==> config.mk <==
export PLATFORM = asap7
export DESIGN_NAME = reorder_buffer
export DESIGN_NICKNAME = d
export VERILOG_FILES = /design/src/rtl/reorder_buffer.sv
export SDC_FILE = /design/constraint.sdc
export NUM_CORES = 1
export LEC_CHECK = 0
export BUFFER_PORTS_ARGS = -buffer_cell BUFx2_ASAP7_75t_R
export CAP_MARGIN = 20
export CORE_AREA = 2 2 45.9 37.4
export CORNER = WC
export CTS_CLUSTER_DIAMETER = 10
export DETAILED_ROUTE_END_ITERATION = 10
export DIE_AREA = 0 0 47.9 39.4
export GPL_TIMING_DRIVEN = 0
export PLACE_DENSITY_LB_ADDON = 0.08
export SETUP_SLACK_MARGIN = 5.0
export SYNTH_ARGS = -nofsm -noshare
export SYNTH_HDL_FRONTEND = slang
export SYNTH_SLANG_ARGS = --single-unit
export TNS_END_PERCENT = 20
==> constraint.sdc <==
# times in ps, capacitances in fF
create_clock -name clk -period 760 [get_ports clk]
set_clock_uncertainty 5 [all_clocks]
set_input_delay 76 -clock clk [delete_from_list [all_inputs] [get_ports clk]]
set_output_delay 76 -clock clk [all_outputs]
set_load 5 [all_outputs]
==> src/rtl/reorder_buffer.sv <==
// reorder_buffer: 16-entry circular reorder buffer for the Tomasulo core.
// Allocates rename tags at issue, captures CDB results, and retires one
// instruction per cycle in program order. Retirement drives the register
// file commit port, releases stores to the LSB, and raises the pipeline
// flush when a mispredicted branch reaches the head.
module reorder_buffer #(
    parameter int ROB_ADDR_W = 4
) (
    input  logic                  clk,
    input  logic                  rst,
    input  logic                  rdy,
    input  logic                  issue_valid,
    input  logic [1:0]            issue_type,
    input  logic [4:0]            issue_rd,
    output logic [ROB_ADDR_W-1:0] issue_id,
    output logic                  rob_full,
    input  logic                  cdb_valid,
    input  logic [ROB_ADDR_W-1:0] cdb_id,
    input  logic [31:0]           cdb_value,
    input  logic                  cdb_mispredict,
    input  logic [31:0]           cdb_target,
    output logic                  register_update_flag,
    output logic [4:0]            register_commit_dest,
    output logic [31:0]           register_commit_value,
    output logic [ROB_ADDR_W-1:0] rename_of_commit_ins,
    output logic                  store_commit_flag,
    output logic [ROB_ADDR_W-1:0] store_commit_id,
    output logic                  flush_flag,
    output logic [31:0]           flush_pc
);

    localparam int                  DEPTH    = 1 << ROB_ADDR_W;
    localparam logic [ROB_ADDR_W:0] C_FULL   = (ROB_ADDR_W + 1)'(DEPTH);
    localparam logic [1:0]          T_REG    = 2'd0;
    localparam logic [1:0]          T_STORE  = 2'd1;
    localparam logic [1:0]          T_BRANCH = 2'd2;

    logic [DEPTH-1:0]      r_busy;
    logic [DEPTH-1:0]      r_ready;
    logic [DEPTH-1:0]      r_mis;
    logic [1:0]            r_type   [DEPTH];
    logic [4:0]            r_rd     [DEPTH];
    logic [31:0]           r_value  [DEPTH];
    logic [31:0]           r_target [DEPTH];
    logic [ROB_ADDR_W-1:0] r_head;
    logic [ROB_ADDR_W-1:0] r_tail;
    logic [ROB_ADDR_W:0]   r_count;

    logic       w_commit;
    logic       w_flush;
    logic       w_issue;
    logic       w_cdb_hit;
    logic [1:0] w_head_type;
    logic [1:0] w_issue_type;

    // Commit and full decisions all use pre-edge state; a flush swallows
    // any issue or CDB write arriving on the same edge.
    assign w_head_type  = r_type[r_head];
    assign w_commit     = rdy && r_busy[r_head] && r_ready[r_head];
    assign w_flush      = w_commit && (w_head_type == T_BRANCH) && r_mis[r_head];
    assign w_issue      = rdy && issue_valid && (r_count != C_FULL) && !w_flush;
    assign w_cdb_hit    = rdy && cdb_valid && r_busy[cdb_id] && !w_flush;
    assign w_issue_type = (issue_type == 2'd3) ? T_REG : issue_type;

    assign issue_id = r_tail;
    assign rob_full = (r_count == C_FULL);

    // Occupancy bookkeeping: busy/ready flags, head/tail pointers and count.
    always_ff @(posedge clk or posedge rst) begin
        if (rst) begin
            r_busy  <= '0;
            r_ready <= '0;
            r_head  <= '0;
            r_tail  <= '0;
            r_count <= '0;
        end else if (w_flush) begin
            r_busy  <= '0;
            r_ready <= '0;
            r_head  <= '0;
            r_tail  <= '0;
            r_count <= '0;
        end else begin
            if (w_cdb_hit) begin
                r_ready[cdb_id] <= 1'b1;
            end
            if (w_commit) begin
                r_busy[r_head]  <= 1'b0;
                r_ready[r_head] <= 1'b0;
                r_head          <= r_head + 1'b1;
            end
            if (w_issue) begin
                r_busy[r_tail]  <= 1'b1;
                r_ready[r_tail] <= 1'b0;
                r_tail          <= r_tail + 1'b1;
            end
            case ({w_issue, w_commit})
                2'b10:   r_count <= r_count + 1'b1;
                2'b01:   r_count <= r_count - 1'b1;
                default: r_count <= r_count;
            endcase
        end
    end

    // Entry payload; only read while the entry is busy and ready, so no reset.
    always_ff @(posedge clk) begin
        if (w_issue) begin
            r_type[r_tail] <= w_issue_type;
            r_rd[r_tail]   <= issue_rd;
            r_mis[r_tail]  <= 1'b0;
        end
        if (w_cdb_hit) begin
            r_value[cdb_id]  <= cdb_value;
            r_mis[cdb_id]    <= cdb_mispredict;
            r_target[cdb_id] <= cdb_target;
        end
    end

    // Registered commit outputs; flags pulse for one cycle, payloads hold.
    always_ff @(posedge clk or posedge rst) begin
        if (rst) begin
            register_update_flag  <= 1'b0;
            register_commit_dest  <= '0;
            register_commit_value <= '0;
            rename_of_commit_ins  <= '0;
            store_commit_flag     <= 1'b0;
            store_commit_id       <= '0;
            flush_flag            <= 1'b0;
            flush_pc              <= '0;
        end else begin
            register_update_flag <= 1'b0;
            store_commit_flag    <= 1'b0;
            flush_flag           <= 1'b0;
            if (w_commit) begin
                if ((w_head_type == T_REG || w_head_type == T_BRANCH) && r_rd[r_head] != 5'd0) begin
                    register_update_flag  <= 1'b1;
                    register_commit_dest  <= r_rd[r_head];
                    register_commit_value <= r_value[r_head];
                    rename_of_commit_ins  <= r_head;
                end
                if (w_head_type == T_STORE) begin
                    store_commit_flag <= 1'b1;
                    store_commit_id   <= r_head;
                end
                if (w_flush) begin
                    flush_flag <= 1'b1;
                    flush_pc   <= r_target[r_head];
                end
            end
        end
    end

endmodule
# Word-level counts from Yosys, hierarchy flattened
# Memories as Yosys holds them, arrays and structs flattened. A register that Yosys moved wholly into a read port is not among the register bits.
# Index checks and enable logic that the tools add are counted.
op_classes:
  mux: 44
  shifts: 0
  n_eq_ne: 7
  n_reduce_logical: 24
  n_div: 0
  multipliers: 0
  order_cmp: 6
  addsub: 4
  n_bitwise: 8
op_table:
  columns: ["op", "count"]
  rows:
  - ["$mux 16", 12]
  - ["$and 16x16->16", 4]
  - ["$not 16->16", 2]
  - ["$or 16x16->16", 2]
  - ["$mux 1", 17]
  - ["$bmux 1 s4", 4]
  - ["$bwmux 16", 1]
  - ["$mux 4", 4]
  - ["$lt 4x5->1 const B", 3]
  - ["$logic_and 1x1->1", 14]
  - ["$demux 1 s4", 3]
  - ["$ge 4x1->1 const B", 3]
  - ["$pmux 5 s2", 1]
  - ["$add 4x1->4 const B", 2]
  - ["$eq 2x2->1 const B", 3]
  - ["$reduce_and 2->1", 3]
  - ["$add 5x1->5 const B", 1]
  - ["$eq 5x5->1 const B", 1]
  - ["$mux 5", 1]
  - ["$ne 5x5->1 const B", 1]
  - ["$reduce_bool 5->1", 1]
  - ["$sub 5x1->5 const B", 1]
  - ["$eq 2x1->1 const B", 2]
  - ["$reduce_bool 2->1", 2]
  - ["other kinds (5)", 5]
word_totals:
  rom_bits: 0
  wordCells: 109
  ramBits: 1136
  register_bits: 77
  out_inout_bits: 85
  latch_bits: 0
  in_bits: 81
  memories: 4
memory_table:
  columns: ["name", "words", "width", "rd", "rd_ports_with_merged_regs", "write_ports", "line_no", "source"]
  rows:
  - ["r_target", 16, 32, 1, 1, 1, "44", "logic [31:0] r_target [DEPTH];"]
  - ["r_value", 16, 32, 1, 1, 1, "43", "logic [31:0] r_value [DEPTH];"]
  - ["r_rd", 16, 5, 1, 0, 1, "42", "logic [4:0] r_rd [DEPTH];"]
  - ["r_type", 16, 2, 1, 0, 1, "41", "logic [1:0] r_type [DEPTH];"]

# Longest topological paths before layout
logic_depth:
  ltp_word: 16
  mapped_depth: 15
  depth_no_buf: 11

# Worst setup path before layout
# No wires, ideal clock.
synth_path:
  path_kind: "reg-to-reg"
  from: "reg r_head[0]"
  to: "reg r_count[4]"
  setup_time_ps: 35.6
  required_time_ps: 719.4
  path_slack_ps: -15.9
  stages_incl_launch_ff: 15
  path_buffers: 3
  t_arrival_ps: 735.3
  path_cell_list: "DFFASRHQNx1 > INVx1 > BUFx2 > OA211x2 > AOI211x1 > OR4x1 > AO21x1 > BUFx2 > AO21x1 > BUFx2 > FAx1 > INVx1 > OR5x1 > NAND3x1 > AND3x1"
synth_between:
  elab_chain_cells: 11
  word_cells_on_any_way: 19
  cone_classes: "eq/ne: 3; mux: 8; reduce/logical: 7; memory: 1"
synth_lines:
  columns: ["element", "line_no", "source"]
  rows:
  - ["start: declaration", "45", "logic [ROB_ADDR_W-1:0] r_head;"]
  - ["start signal: assignment", "89", "r_head <= r_head + 1'b1;"]
  - ["$bmux 1 s4", "59", "assign w_commit = rdy && r_busy[r_head] && r_ready[r_head];"]
  - ["$mux 1 (implied by the code)", "59", null]
  - ["$logic_and 1x1->1 (2 in a row)", "59", null]
  - ["$logic_and 1x1->1 (2 in a row)", "60", "assign w_flush = w_commit && (w_head_type == T_BRANCH) && r_mis[r_head];"]
  - ["$logic_not 1->1", "61", "assign w_issue = rdy && issue_valid && (r_count != C_FULL) && !w_flush;"]
  - ["$logic_and 1x1->1", "61", null]
  - ["$eq 2x1->1 / $eq 2x2->1 (equally long branches)", "96", "case ({w_issue, w_commit})"]
  - ["$pmux 5 s2", "96", null]
  - ["$mux 5", "76", "end else if (w_flush) begin"]
  - ["end signal: assignment", "97", "2'b10: r_count <= r_count + 1'b1;"]
  - ["end signal: assignment", "98", "2'b01: r_count <= r_count - 1'b1;"]
  - ["end signal: assignment", "99", "default: r_count <= r_count;"]
  - ["end: declaration", "47", "logic [ROB_ADDR_W:0] r_count;"]
# Parallel ways exist; a longest one is shown, timed or not. The select of a mux whose other input is x is not followed.
# A chain may end at the register's enable or synchronous reset.

# Final worst setup path
layout_path:
  from: "reg r_head[1]"
  to: "mem r_target[5][2]"
layout_between:
  elab_chain_cells: 10
  word_cells_on_any_way: 16
  cone_classes: "eq/ne: 1; mux: 8; reduce/logical: 6; memory: 1"
layout_lines:
  columns: ["element", "line_no", "source"]
  rows:
  - ["$bmux 1 s4", "59", null]
  - ["$mux 1 (implied by the code)", "59", null]
  - ["$logic_and 1x1->1 (2 in a row)", "59", null]
  - ["$logic_and 1x1->1", "60", null]
  - ["$logic_and 1x1->1 *", "60", null]
  - ["$logic_not 1->1 *", "62", "assign w_cdb_hit = rdy && cdb_valid && r_busy[cdb_id] && !w_flush;"]
  - ["$logic_and 1x1->1 *", "62", null]
  - ["$mux 1 *", "111", "if (w_cdb_hit) begin"]
  - ["$mux 1 (implied by the code) *", "114", "r_target[cdb_id] <= cdb_target;"]
  - ["end: declaration", "44", null]
# Every way passes the cells marked *; elsewhere a longest branch is shown, timed or not. The select of a mux whose other input is x is not followed.

==> results.tsv <==
stage	metric	value	unit
setup_path	Max FO, Critical Path	10	
min_path	Min-Delay Path Class	input port to flop	
setup_path	reg-to-reg setup timing slack	-7	ps
timing	Fin. Hold Viols	0	
route	ANT nets after route	0	
route	M2 WL	9750	µm
final_layout	fin util	0.618	
setup_path	R2R Path End	r_target[5][2]$_DFFE_PP_	
setup_path	Worst Path Arrival	873	ps
setup_path	endpoint class of the critical path	flop	
pwr	power density over cell area	7560	mW/mm²
synth	Ys Warns	1	
pwr	Power Internal	4.73	mW
floorplanning	Die ar.	0.00189	mm²
route	M3 WL post-DR	11800	µm
place	Final HPWL DP	19500	µm
floorplanning	I/O pin count	166	
timing	achievable frequency	1300	MHz
clocking	Clock Latency Late Sink	136	ps
global_routing	total grt overflow	0	
setup_path	startpoint types	flop	
min_path	hold path depth	3	
floorplanning	row count	130	
clocking	Sink Count	1277	
setup_path	RR Startpoint	r_head[1]$_DFFE_PP0P_	
pwr	clock share of power	0.195	
synth	post-synthesis async set-or-reset flop share	0.0979	
synth	top_reg_cell synth	DFFHQNx1	
place	Placer Congestion	0.652	
global_routing	first-pass GRT wire length	37000	µm
pwr	total chip power	7.20	mW
global_routing	vias in the first global route	55400	
route	DRC	0	
route	initial DRC count	1587	
synth	Yosys cell types	41	
route	DR pass1 iterations	8	
floorplanning	Starting Density	0.567	
final_layout	sequential cell area	383	µm²
route	vias per cell	8.60	
global_routing	pin count of the biggest net entering global routing	36	
run	maxcap violations	0	
timing	worst rel slew slack	0.498	
timing	Fin Hold WS	10.4	ps
final_layout	most frequent cells in the layout	DFFHQNx1, NAND2x1, AO21x1, INVx1, BUFx2	
timing	final setup fails	16	
route	DRT Wirelength	26800	µm
route	via count	66800	
outcome	failing checks	negative setup slack	
synth	Mapped Area	873	µm²
timing	max-slew violations	0	
floorplanning	core area	0.00154	mm²
timing	final setup TNS	-49.7	ps
final_layout	Area growth, synth to finish	8.96	%
clocking	TritonCTS clock tree	done	
clocking	TritonCTS Buffers	70	
setup_path	CP max stage cell	DFFASRHQNx1	
clocking	clock buffer depth	3	
floorplanning	Die Span Y	39.4	µm
route	WL per Instance	3.45	µm
clocking	Root Buffer	BUFx16f	
synth	flops & latches, synth	1277	
timing	Period minus WS final	767	ps
synth	Syn Area/Cell	0.126	µm²
setup_path	R2R depth	11	
route	M4 wire length	4530	µm
floorplanning	die width	47.9	µm
synth	sequential share of the synthesized area	0.439	
global_routing	all-layer global routing usage	0.163	
timing	worst slew pin tran	161	ps
pwr	proportion of power drawn by flip-flops and latches	0.366	
outcome	status	complete, but fails checks	
setup_path	slowest stage delay, CP	93	ps
pwr	Sw Share	0.342	
final_layout	n_diodes	0	
pwr	Pleak	11400	nW
pwr	VDD IR-drop max	2.75	mV
final_layout	non-filler cells, final	7775	
pwr	Logic pwr share	0.439	
clocking	CTS H-tree lvls	3	
setup_path	worst path cell trace	BUFx12 -> BUFx2 -> OA211x2 -> OA33x2 -> NAND2x1 -> NOR3x2 -> BUFx6f -> AOI21x1 -> BUFx4f -> BUFx2 -> AO21x1	
synth	Mapped Cells	6913	
setup_path	CP Data Required Time	866	ps
min_path	hold endpoint	r_target[11][30]$_DFFE_PP_	
final_layout	fill count	8437	
timing	Final period util	1.01	
pwr	total net switching power	2.46	mW
clocking	Clock transition at path regs	27	ps
setup_path	Crit Path Category	flop to flop	
min_path	Hold Crit Start	cdb_target[30]	
place	PortBufs	164	
final_layout	commonest non-fill, non-tap cell in the layout	DFFHQNx1	
final_layout	area of the multi-input gates	409	µm²
final_layout	share of cells above drive strength 1	0.317	
timing	worst setup margin	-6.57	ps
place	Post-Place Cells	7531	
timing	RSZ-0062 raised after global routing	true	
setup_path	most frequent CP cell	BUFx2	
final_layout	Nets	7479	
[synthesized netlist by cell type (all sizes together), types with 59 or more instances]
| library cell | n | share of area |
|---|---|---|
| AND3 | 104 | 0.010 |
| OAI21 | 59 | 0.0079 |
| OR3 | 310 | 0.031 |
| INV | 687 | 0.034 |
| AND2 | 218 | 0.022 |
| DFFHQN | 1152 | 0.38 |
| OA21 | 431 | 0.050 |
| AO21 | 913 | 0.091 |
| BUF | 617 | 0.059 |
| OA211 | 610 | 0.081 |
| NOR2 | 621 | 0.062 |
| NAND2 | 926 | 0.093 |
| DFFASRHQN | 125 | 0.054 |
[through the flow]
step | cell area (µm²) | setup slack, ps
final | 951 | -6.57
after global placement | 900 | -272
after global routing | 951 | -3.56
after CTS | 949 | 3.80
after detailed placement | 901 | -84.4
after floorplan | 879 | 6.33
[state kept, by name (all words and copies together), names as in the netlist]
| register | flops |
|---|---|
| r_target | 512 |
| r_value | 512 |
| r_rd | 80 |
| flush_pc | 32 |
| r_type | 32 |
| register_commit_value | 32 |
| r_busy | 16 |
| r_mis | 16 |
| r_ready | 16 |
| r_count | 5 |
| register_commit_dest | 5 |
| issue_id | 4 |
| r_head | 4 |
| rename_of_commit_ins | 4 |
| store_commit_id | 4 |
| flush_flag | 1 |
| register_update_flag | 1 |
| store_commit_flag | 1 |
[per-layer routing]
metal | track usage | part of all wire
M2 | 0.403 | 0.36
M6 | 0.000417 | 0.0015
M3 | 0.305 | 0.44
M4 | 0.0662 | 0.17
M5 | 0.0267 | 0.026
M7 | 0.00123 | 0.0011
[area by class of cell]
type | count | share of cell area
Tie cell | 125 | 0.00575
Buffer | 615 | 0.0562
Multi-Input combinational cell | 4331 | 0.430
Tap cell | 326 | 0.00999
Timing Repair Buffer | 289 | 0.0237
Clock inverter | 11 | 0.00150
Sequential cell | 1277 | 0.403
Inverter | 687 | 0.0318
Clock buffer | 114 | 0.0384
[cells by family (layout without fill, tap and decap cells)]
group                      Yosys count  count (layout)  synth area share
and+or+nand+nor                   2269            2269             0.229
adders and majority gates            2               2          0.000468
DFF                               1277            1277             0.439
xor gates and xnor gates             1               1          0.000184
AOI/OAI and AO/OA                 2059            2059             0.238
other                                1             125         0.0000501
buffers and inverters             1304            1716            0.0930
[worst max-delay path: cells and delay by family (launching register included)]
kind            cells  cell delay, ps
flops               1              93
simple gates        2              89
compound gates      4             231
buf+inv             5             303
[timing repair]
action / 4_1_cts / 5_1_grt
gates resized for setup: 42 / 89
pin swaps: 9 / 11
hold buffers: 98 / 0
setup buffers: 12 / 11
endpoints found under the setup margin: 507 / 603
hold endpoints to repair: 389 / 0
[power groups by stage]
stage | combinational [mW] | clock (mW) | sequential (mW)
after floorplan | 2.49 | 0 | 2.66
after global placement | 3.03 | 0 | 2.68
after detailed placement | 3.05 | 0 | 2.68
after CTS | 3.09 | 1.40 | 2.63
after global routing | 3.24 | 1.44 | 2.66
final | 3.16 | 1.40 | 2.63
[worst max path at each step]
stage / startpoint / end / cells past startpoint
final: r_head[1]$_DFFE_PP0P_ / r_target[5][2]$_DFFE_PP_ / 11
after global routing: r_head[1]$_DFFE_PP0P_ / r_count[4]$_DFFE_PP0P_ / 14
after CTS: r_head[1]$_DFFE_PP0P_ / flush_pc[3]$_DFFE_PP0P_ / 13
after detailed placement: r_head[0]$_DFFE_PP0P_ / r_count[4]$_DFFE_PP0P_ / 14
after global placement: rst / register_commit_value[20]$_DFFE_PP0P_ / 2
after floorplan: r_head[1]$_DFFE_PP0P_ / r_count[4]$_DFFE_PP0P_ / 15
Note: power is estimated with default switching activity, not from simulation.
